## src/rtl/axis_pkg.sv

```systemverilog
// Shared types and helpers for the axis packetizer and related stream blocks.
`timescale 1ns/1ps
package axis_pkg;

  // Packetizer sequencing: header, then payload, then optional checksum trailer.
  typedef enum logic [1:0] {
    IDLE    = 2'd0,
    PAYLOAD = 2'd1,
    TRAILER = 2'd2
  } state_t;

  // Widest header the encoder produces; callers truncate to their word width.
  localparam int HDR_W = 32;

  // Packet length: everything available, capped at the maximum packet size.
  function automatic int min_len(input int avail, input int max_len);
    return (avail < max_len) ? avail : max_len;
  endfunction

  // Header word is the payload length, zero-extended.
  function automatic logic [HDR_W-1:0] hdr_encode(input int len);
    return HDR_W'(len);
  endfunction

endpackage

```

## src/rtl/axis_out_reg.sv

```systemverilog
// Registered stream output stage: loads a new word whenever the slot is
// empty or being consumed, and holds data/last/valid stable under backpressure.
`timescale 1ns/1ps
module axis_out_reg #(
  parameter int DATA_WIDTH = 8
) (
  input  logic                  clock,
  input  logic                  reset,
  input  logic                  load,
  input  logic [DATA_WIDTH-1:0] ld_data,
  input  logic                  ld_last,
  input  logic                  oready,
  output logic [DATA_WIDTH-1:0] odata,
  output logic                  olast,
  output logic                  ovalid,
  output logic                  load_ok
);

  assign load_ok = !ovalid || oready;

  // Output slot: load on request, drop valid once consumed, otherwise hold.
  always_ff @(posedge clock) begin
    if (reset) begin
      odata  <= '0;
      olast  <= 1'b0;
      ovalid <= 1'b0;
    end else if (load) begin
      odata  <= ld_data;
      olast  <= ld_last;
      ovalid <= 1'b1;
    end else if (oready) begin
      ovalid <= 1'b0;
    end
  end

endmodule

```

## src/rtl/axis_packetizer.sv

```systemverilog
// Drains an upstream FIFO into length-prefixed packets of up to MAX_LEN words.
// Full packets go out as soon as MAX_LEN words are available; a partial packet
// is flushed once data has waited TIMEOUT cycles.
// Build option: define AXIS_PACKETIZER_CHECKSUM_EN to append an XOR trailer
// word (header ^ payload) after each packet; olast then moves to the trailer.
`timescale 1ns/1ps
module axis_packetizer
  import axis_pkg::*;
#(
  parameter int DATA_WIDTH = 8,
  parameter int ADDR_WIDTH = 4,
  parameter int MAX_LEN    = 8,
  parameter int TIMEOUT    = 255
) (
  input  logic                  clock,
  input  logic                  reset,
  input  logic [ADDR_WIDTH-1:0] size,
  input  logic [DATA_WIDTH-1:0] idata,
  input  logic                  ivalid,
  output logic                  iready,
  output logic [DATA_WIDTH-1:0] odata,
  output logic                  ovalid,
  output logic                  olast,
  input  logic                  oready
);

  localparam int AW1 = ADDR_WIDTH + 1;
  localparam int TW  = $clog2(TIMEOUT + 1);
  localparam logic [AW1-1:0] MAX_LEN_V = AW1'(MAX_LEN);
  localparam logic [AW1-1:0] ONE_V     = AW1'(1);
  localparam logic [TW-1:0]  TIMEOUT_V = TW'(TIMEOUT);

  state_t                state;
  logic [TW-1:0]         timer;
  logic [AW1-1:0]        remaining;
  logic [AW1-1:0]        avail;
  logic [AW1-1:0]        len;
  logic [DATA_WIDTH-1:0] hdr;
  logic                  load_ok;
  logic                  start;
  logic                  take;
  logic                  load;
  logic [DATA_WIDTH-1:0] ld_data;
  logic                  ld_last;
`ifdef AXIS_PACKETIZER_CHECKSUM_EN
  logic [DATA_WIDTH-1:0] csum;
`endif

  // The FIFO output register holds one word beyond the reported occupancy.
  assign avail = {1'b0, size} + AW1'(ivalid);
  assign len   = AW1'(min_len(int'(avail), MAX_LEN));
  assign hdr   = DATA_WIDTH'(hdr_encode(int'(len)));

  assign start = (state == IDLE) && load_ok &&
                 ((avail >= MAX_LEN_V) || ((avail != '0) && (timer == TIMEOUT_V)));

  // Gated by reset so no upstream word is consumed while the packet is abandoned.
  assign iready = !reset && (state == PAYLOAD) && load_ok && (remaining != '0);
  assign take   = ivalid && iready;

  // Select what the output slot loads this cycle: header, payload or trailer.
  always_comb begin
    load    = 1'b0;
    ld_data = idata;
    ld_last = 1'b0;
    if (start) begin
      load    = 1'b1;
      ld_data = hdr;
    end else if (take) begin
      load    = 1'b1;
      ld_data = idata;
`ifdef AXIS_PACKETIZER_CHECKSUM_EN
      ld_last = 1'b0;
`else
      ld_last = (remaining == ONE_V);
`endif
    end
`ifdef AXIS_PACKETIZER_CHECKSUM_EN
    else if ((state == TRAILER) && load_ok) begin
      load    = 1'b1;
      ld_data = csum;
      ld_last = 1'b1;
    end
`endif
  end

  // Packet sequencer: idle timer, payload word count and checksum accumulator.
  always_ff @(posedge clock) begin
    if (reset) begin
      state     <= IDLE;
      timer     <= '0;
      remaining <= '0;
`ifdef AXIS_PACKETIZER_CHECKSUM_EN
      csum      <= '0;
`endif
    end else begin
      case (state)
        IDLE: begin
          if (start) begin
            state     <= PAYLOAD;
            remaining <= len;
            timer     <= '0;
`ifdef AXIS_PACKETIZER_CHECKSUM_EN
            csum      <= hdr;
`endif
          end else if (avail == '0) begin
            timer <= '0;
          end else if (timer != TIMEOUT_V) begin
            timer <= timer + 1'b1;
          end
        end
        PAYLOAD: begin
          if (take) begin
            remaining <= remaining - 1'b1;
`ifdef AXIS_PACKETIZER_CHECKSUM_EN
            csum      <= csum ^ idata;
            if (remaining == ONE_V) state <= TRAILER;
`else
            if (remaining == ONE_V) state <= IDLE;
`endif
          end
        end
        TRAILER: begin
          if (load_ok) state <= IDLE;
        end
        default: state <= IDLE;
      endcase
    end
  end

  axis_out_reg #(
    .DATA_WIDTH(DATA_WIDTH)
  ) u_out_reg (
    .clock   (clock),
    .reset   (reset),
    .load    (load),
    .ld_data (ld_data),
    .ld_last (ld_last),
    .oready  (oready),
    .odata   (odata),
    .olast   (olast),
    .ovalid  (ovalid),
    .load_ok (load_ok)
  );

endmodule

```

## config.mk

```make
export PLATFORM = asap7
export DESIGN_NAME = axis_packetizer
export DESIGN_NICKNAME = d
export VERILOG_FILES = /design/src/rtl/axis_pkg.sv /design/src/rtl/axis_out_reg.sv /design/src/rtl/axis_packetizer.sv
export SDC_FILE = /design/constraint.sdc
export NUM_CORES = 1
export LEC_CHECK = 0
export BUFFER_PORTS_ARGS = -buffer_cell BUFx2_ASAP7_75t_R
export CORE_MARGIN = 1
export CORE_UTILIZATION = 35
export CORNER = TC
export DETAILED_ROUTE_END_ITERATION = 6
export PLACE_DENSITY = 0.55
export SLEW_MARGIN = 25
export SYNTH_ARGS = -nofsm -noshare
export SYNTH_HDL_FRONTEND = slang
export SYNTH_SLANG_ARGS = --single-unit
```

## constraint.sdc

```tcl
# times in ps, capacitances in fF
create_clock -name clock -period 280 [get_ports clock]
set_clock_uncertainty 5 [all_clocks]
set_input_delay 84 -clock clock [delete_from_list [all_inputs] [get_ports clock]]
set_output_delay 84 -clock clock [all_outputs]
set_load 1 [all_outputs]
```

==> results_dict.tcl, run 1 <==
set metrics [dict create \
    status "finished with violations" \
    violations "negative setup slack" \
    fmax_ghz 3.410 \
    seq_area_frac_synth 0.3276 \
    hpwlAfterDp_microns 378.7 \
    clock_path_buffers 2 \
    place_ws_ps -26.00 \
    hold_slack_ps 50.64 \
    tns_ps -13.29 \
    n_antenna_cell 0 \
    slew_headroom 0.7402 \
    drtIter0Drc 32 \
    dieArea_sq_um 96.28 \
    grt_pass1_wl_microns 771 \
    numPortBuffers 26 \
    clk_pin_slew_ps 46 \
    p_leak_nw 26.88 \
    cp.arrival_ps 204 \
    power_mw 0.2480 \
    cts-root-buf "BUFx2" \
    overflow 0 \
    synth.distinct_cells 35 \
    rsz0062_at_grt "yes" \
    clk_latency_ps 52 \
    instances_no_fill 290 \
    drtAntennaViolNets 0 \
    period_share 1.047 \
    die_h_microns 9.812 \
    start_util 0.3633 \
    vias 1778 \
    worst_slew_pin_slew_ps 83.15 \
    avgViaCountPerCell 6.131 \
    ys_ff_latch 24 \
    peakVddDrop_v 0.002089 \
    syn-instance-count 167 \
    drv_slew 0 \
    syn_nets 183 \
    cap_violations 0 \
    crit_type "flop to output pin" \
    ios 27 \
    fin_crit_ps 293.3 \
    hold_viol 0 \
    grt_pass1_vias 1728 \
    place_congestion 0.5404 \
    die_w_microns 9.812 \
    syn_avg_cell_area_sq_um 0.1279 \
    netlist_area_sq_um 21.36 \
    cts_tree "built" \
    routed_wl_microns 478 \
    place_area_sq_um 27.56 \
    core_sq_um 58.79 \
    crit_path_end_kind "output pin" \
    critPathLaunchType "flop" \
    setup_viol 1 \
    numCtsBuffers 3 \
    ys.flop_type "DFFHQNx1" \
    drc 0 \
    row_count 28 \
    wl_per_cell_microns 1.648 \
    hold_class "input pin to flop" \
    cts_sinks 24 \
    yosysWarnings 1 \
    postLayoutCoreUtil 0.4846 \
    htree_num_levels 1 \
    drive_gt1_frac 0.5128 \
    required_ps 191 \
    grtUsageTotal 0.06156 \
    p_per_area_nw_per_um2 8704 \
    nets 251 \
    stdcell_area_sq_um 28.49 \
    grt_max_degree 15 \
    drt_first_pass_iters 4 \
    area_growth_pct 33.38 \
    dp_cells 281 \
    crit_fanout 2 \
    setup_ws_ps -13.29 \
    ys_async_sr_fraction 0 \
]
==> final timing paths <==
path                                    from            endpoint  slack [ps]  cells after the start
worst max register to register      timer[3]        remaining[1]          12                      5
worst min register to register      timer[7]            timer[7]          63                      2
worst min-delay path                idata[6]  u_out_reg.odata[6]          51                      2
worst max-delay path            remaining[0]              iready         -13                      3
==> cells by family after synthesis <==
logic type                Yosys count  share of synthesized area
and+or+nand+nor                    62                     0.2833
AOI/OAI and AO/OA                  49                     0.2785
buffers and inverters              29                    0.08805
DFF                                24                     0.3276
xor gates and xnor gates            3                    0.02253
==> final cells by class <==
class / count / area (sq um)
Clock buffer: 3 / 0.2187
Clock inverter: 1 / 0.07290
Fill cell: 305 / 30.30
Inverter: 22 / 0.9623
Multi-Input combinational cell: 115 / 12.82
Sequential cell: 24 / 6.998
Tap cell: 56 / 1.633
Timing Repair Buffer: 69 / 5.788
==> critical path, stage by stage, from the launching register on <==
cell	delay, ps
DFFHQNx1	66
AND5x2	47
NOR3x1	18
BUFx3	22
==> cells in the mapped netlist, types with 3 or more instances <==
cell / instances / share of area
OAI22x1: 6 / 0.041
BUFx6f: 3 / 0.020
BUFx2: 3 / 0.010
AND2x2: 5 / 0.020
INVx1: 22 / 0.045
AND4x2: 4 / 0.022
OA21x2: 13 / 0.062
NOR2x1: 11 / 0.045
NAND2x1: 9 / 0.037
AO21x1: 7 / 0.029
OA211x2: 6 / 0.033
XNOR2x2: 3 / 0.023
OR3x1: 4 / 0.016
AND4x1: 3 / 0.014
DFFHQNx1: 24 / 0.33
AO32x1: 4 / 0.022
OR2x2: 8 / 0.033
AND3x1: 7 / 0.029
OAI21x1: 4 / 0.022
==> metal layers <==
metal	track usage	share of wire	wire [microns]
M2	0.1323	0.40	189
M3	0.1233	0.49	236
M4	0.01676	0.061	29
M7	0	0	0
M6	0	0	0
M5	0.02620	0.048	23
==> state kept, by name, summed over array words and instances, names as in the netlist <==
name / cells
timer: 8
u_out_reg.odata: 8
u_out_reg.olast: 1
u_out_reg.ovalid: 1
state: 1
remaining: 5
==> placed cells by master (no fill, tap or decap), types with 2 or more instances in the layout <==
cell type,instances
OA21x2,14
NOR3x1,2
OR5x1,2
BUFx3,42
BUFx6f,2
NOR2x1,11
AND2x2,4
AO32x1,4
OAI22x1,6
INVx1,22
BUFx2,28
AND4x1,3
OR2x2,8
DFFHQNx1,24
OR4x1,2
OAI21x1,4
NAND2x1,9
AO221x1,2
OR3x1,4
AOI211x1,2
OA211x2,6
AND3x1,7
XNOR2x2,3
AND4x2,4
AO21x1,7
==> where the power goes <==
| part | internal [mW] | switching [mW] |
|---|---|---|
| clock | 0.0127 | 0.0333 |
| combinational | 0.0461 | 0.0431 |
| sequential | 0.109 | 0.00330 |
==> repair_timing <==
| item | CTS | global route |
|---|---|---|
| cloned | 0 | 1 |
| pin swaps | 2 | 3 |
| setup buffers | 2 | 2 |
| gates resized for setup | 1 | 1 |
| hold buffers | 0 | 0 |
| endpoints found under the setup margin | 1 | 8 |
No activity file was read; power rests on OpenSTA's default activity.
==> run 2, diff against run 1 <==
--- a/config.mk
+++ b/config.mk
@@ -14,4 +14,6 @@
 export SLEW_MARGIN = 25
 export SYNTH_ARGS = -nofsm -noshare
 export SYNTH_HDL_FRONTEND = slang
+export SYNTH_HIERARCHICAL = 1
+export SYNTH_MINIMUM_KEEP_SIZE = 0
 export SYNTH_SLANG_ARGS = --single-unit
==> run 2 against run 1 <==
Net effect: the run still ends with negative setup slack unresolved; register-to-register slack worse by 21 ps; synthesized area up 3.4%; via count down 2.8%; critical endpoint is now u_out_reg/odata[2]; highest routed layer unchanged.
==> results_dict.tcl, run 2 <==
set metrics [dict create \
    rr_startpoint "timer[1]" \
    cap_violations 0 \
    synth_comb_area_leader "simple AND/OR/NAND/NOR gates" \
    seq_area_frac_synth 0.3168 \
    clk_latency_ps 50 \
    hpwlAfterDp_microns 351.7 \
    hold_class "flop to flop" \
    power_mw 0.2722 \
    drtAntennaViolNets 0 \
    route.m3.wl_microns 192 \
    fmax_ghz 3.453 \
    drc 0 \
    drive_gt1_frac 0.5472 \
    min_path_cells 1 \
    peakVddDrop_v 0.002269 \
    n_antenna_cell 0 \
    synthAdderAreaFrac 0 \
    cp.arrival_ps 325 \
    synthSimpleGateAreaFrac 0.2964 \
    overflow 0 \
    place_area_sq_um 29.13 \
    drv_slew 0 \
    synthTopCellsByCount "27 x INVx1, 24 x DFFHQNx1, 20 x AND2x2, 20 x AO21x1" \
    crit_type "flop to flop" \
    cts_tree "built" \
    numPortBuffers 26 \
    hold_slack_ps 52.55 \
    setup_viol 11 \
    numCtsBuffers 3 \
    yosys.area.top_type_share 0.3168 \
    ys.flop_type "DFFHQNx1" \
    setup_ws_ps -9.570 \
    rsz0062_at_grt "yes" \
    avgViaCountPerCell 5.542 \
    hold_buffers 0 \
    grt_pass1_wl_microns 737 \
    p_comb_frac 0.395 \
    status "finished with violations" \
    clock_path_buffers 2 \
    core_sq_um 61.73 \
    drt-m2-wl_microns 205 \
    netlist_top_cells_area "DFFHQNx1 32%, AND2x2 7.9%, AO21x1 7.9%, OA21x2 7.4%, NOR2x1 6.3%" \
    postLayoutCoreUtil 0.4932 \
    violations "negative setup slack" \
    ff_latch_area_sq_um 6.998 \
    synth.most_common_cell "INVx1" \
    post-synth-top-area-cell "DFFHQNx1" \
    syn_avg_cell_area_sq_um 0.1194 \
    fin_crit_ps 289.6 \
    stdcell_area_sq_um 30.44 \
    hold_start "remaining[4]" \
    die_h_microns 9.944 \
    tns_ps -58.11 \
    syn-instance-count 185 \
    critPathLaunch "timer[1]" \
    wl_m4_microns 27 \
    multiInputGateArea_sq_um 13.85 \
    place_ws_ps -27.05 \
    worst_slew_pin_slew_ps 62.01 \
    dieArea_sq_um 98.88 \
    start_util 0.3578 \
    htree_num_levels 1 \
    p_leak_nw 28.68 \
    p_int_mw 0.1888 \
    top_layer "M5" \
    row_count 29 \
    cts_sinks 24 \
    yosysWarnings 33 \
    pwr-share-clk 0.181 \
    slew_headroom 0.8062 \
    area_growth_pct 37.82 \
    final_common_cell "BUFx3" \
    power_frac_seq 0.425 \
    die_w_microns 9.944 \
    rrSetupSlack_ps -10 \
    netlist_area_sq_um 22.09 \
    dp_cells 301 \
    required_ps 315 \
    ys_async_sr_fraction 0 \
    instances_no_fill 312 \
    reg.largest.list "timer (8), u_out_reg/odata (8), remaining (5)" \
    syn_nets 201 \
    routed_wl_microns 435 \
    grt_pass1_vias 1672 \
    drtIter0Drc 31 \
    place_congestion 0.4931 \
    critPathLaunchType "flop" \
    synth.distinct_cells 31 \
    ys_ff_latch 24 \
    grtUsageTotal 0.05819 \
    swShare 0.3065 \
    wl_per_cell_microns 1.394 \
    clk_pin_slew_ps 43 \
    hold_viol 0 \
    vias 1729 \
    r2r-end "u_out_reg/odata[2]" \
    synth_xor_xnor_area_share 0.02904 \
    fillCellCount 339 \
    nets 271 \
    ios 27 \
    power.switching_mw 0.08345 \
    grt_max_degree 15 \
    synth_compound_area_frac 0.2653 \
    drt_first_pass_iters 2 \
    cts-root-buf "BUFx2" \
    p_per_area_nw_per_um2 8943 \
    mostFrequentLayoutCells "40 x BUFx3, 28 x BUFx2, 25 x INVx1" \
    ff2ff_path_depth 7 \
    crit_path_end_kind "flop" \
    crit_fanout 6 \
    hold_path_end "remaining[4]" \
    period_share 1.034 \
]
-- run 2: cell count changes after synthesis, moves of 4 or more --
cell / change
AND2x2: +15
AND4x2: -4
AO21x1: +13
AO32x1: -4
INVx1: +5
NAND2x1: -5
NOR2x1: +5
OAI22x1: -5
-- run 2: power groups by stage --
stage,logic [mW],clock network (mW),registers [mW]
6_report,0.107,0.0492,0.116
3_3_place_gp,0.0997,0,0.120
3_5_place_dp,0.0996,0,0.120
5_1_grt,0.113,0.0526,0.116
2_1_floorplan,0.0718,0,0.121
4_1_cts,0.107,0.0506,0.116
-- run 2: cell families after synthesis --
family	count (synthesis)
flops	24
buf+inv	35
xor+xnor	4
simple gates	68
compound gates	54
-- run 2: how the worst max path moves through the flow --
stage | to | slack [ps] | depth (start not counted)
floorplan | u_out_reg/odata[1] | -25 | 8
global placement | u_out_reg/odata[3] | -26 | 9
detailed placement | u_out_reg/odata[3] | -27 | 9
CTS | u_out_reg/odata[2] | -10 | 7
global route | u_out_reg/odata[2] | -18 | 7
finish | u_out_reg/odata[2] | -10 | 7
-- run 2: area by class of cell --
class	count	share of cell area
Sequential cell	24	0.2299
Inverter	27	0.04023
Tap cell	58	0.05556
Clock buffer	4	0.01102
Timing Repair Buffer	72	0.2083
Multi-Input combinational cell	127	0.4550
-- run 2: layer usage --
metal	up-vias	track usage
M1	760	-
M2	903	0.1485
M3	54	0.1035
M4	12	0.01530
M5	0	0.01682
M6	0	0
M7	-	0
-- run 2: worst max-delay path: stages, from the launching register on --
cell,delay (ps)
DFFHQNx1,69
OR5x2,59
OA221x2,44
OR2x6,35
NOR3x1,12
AO21x1,16
AND2x2,19
OA21x2,19
-- run 2: timing repair --
item                                    4_1_cts  5_1_grt
gates cloned                                  1        0
setup buffers                                 5        2
endpoints found under the setup margin       12       14
pin swaps                                     7        4
resized for setup                             6        1
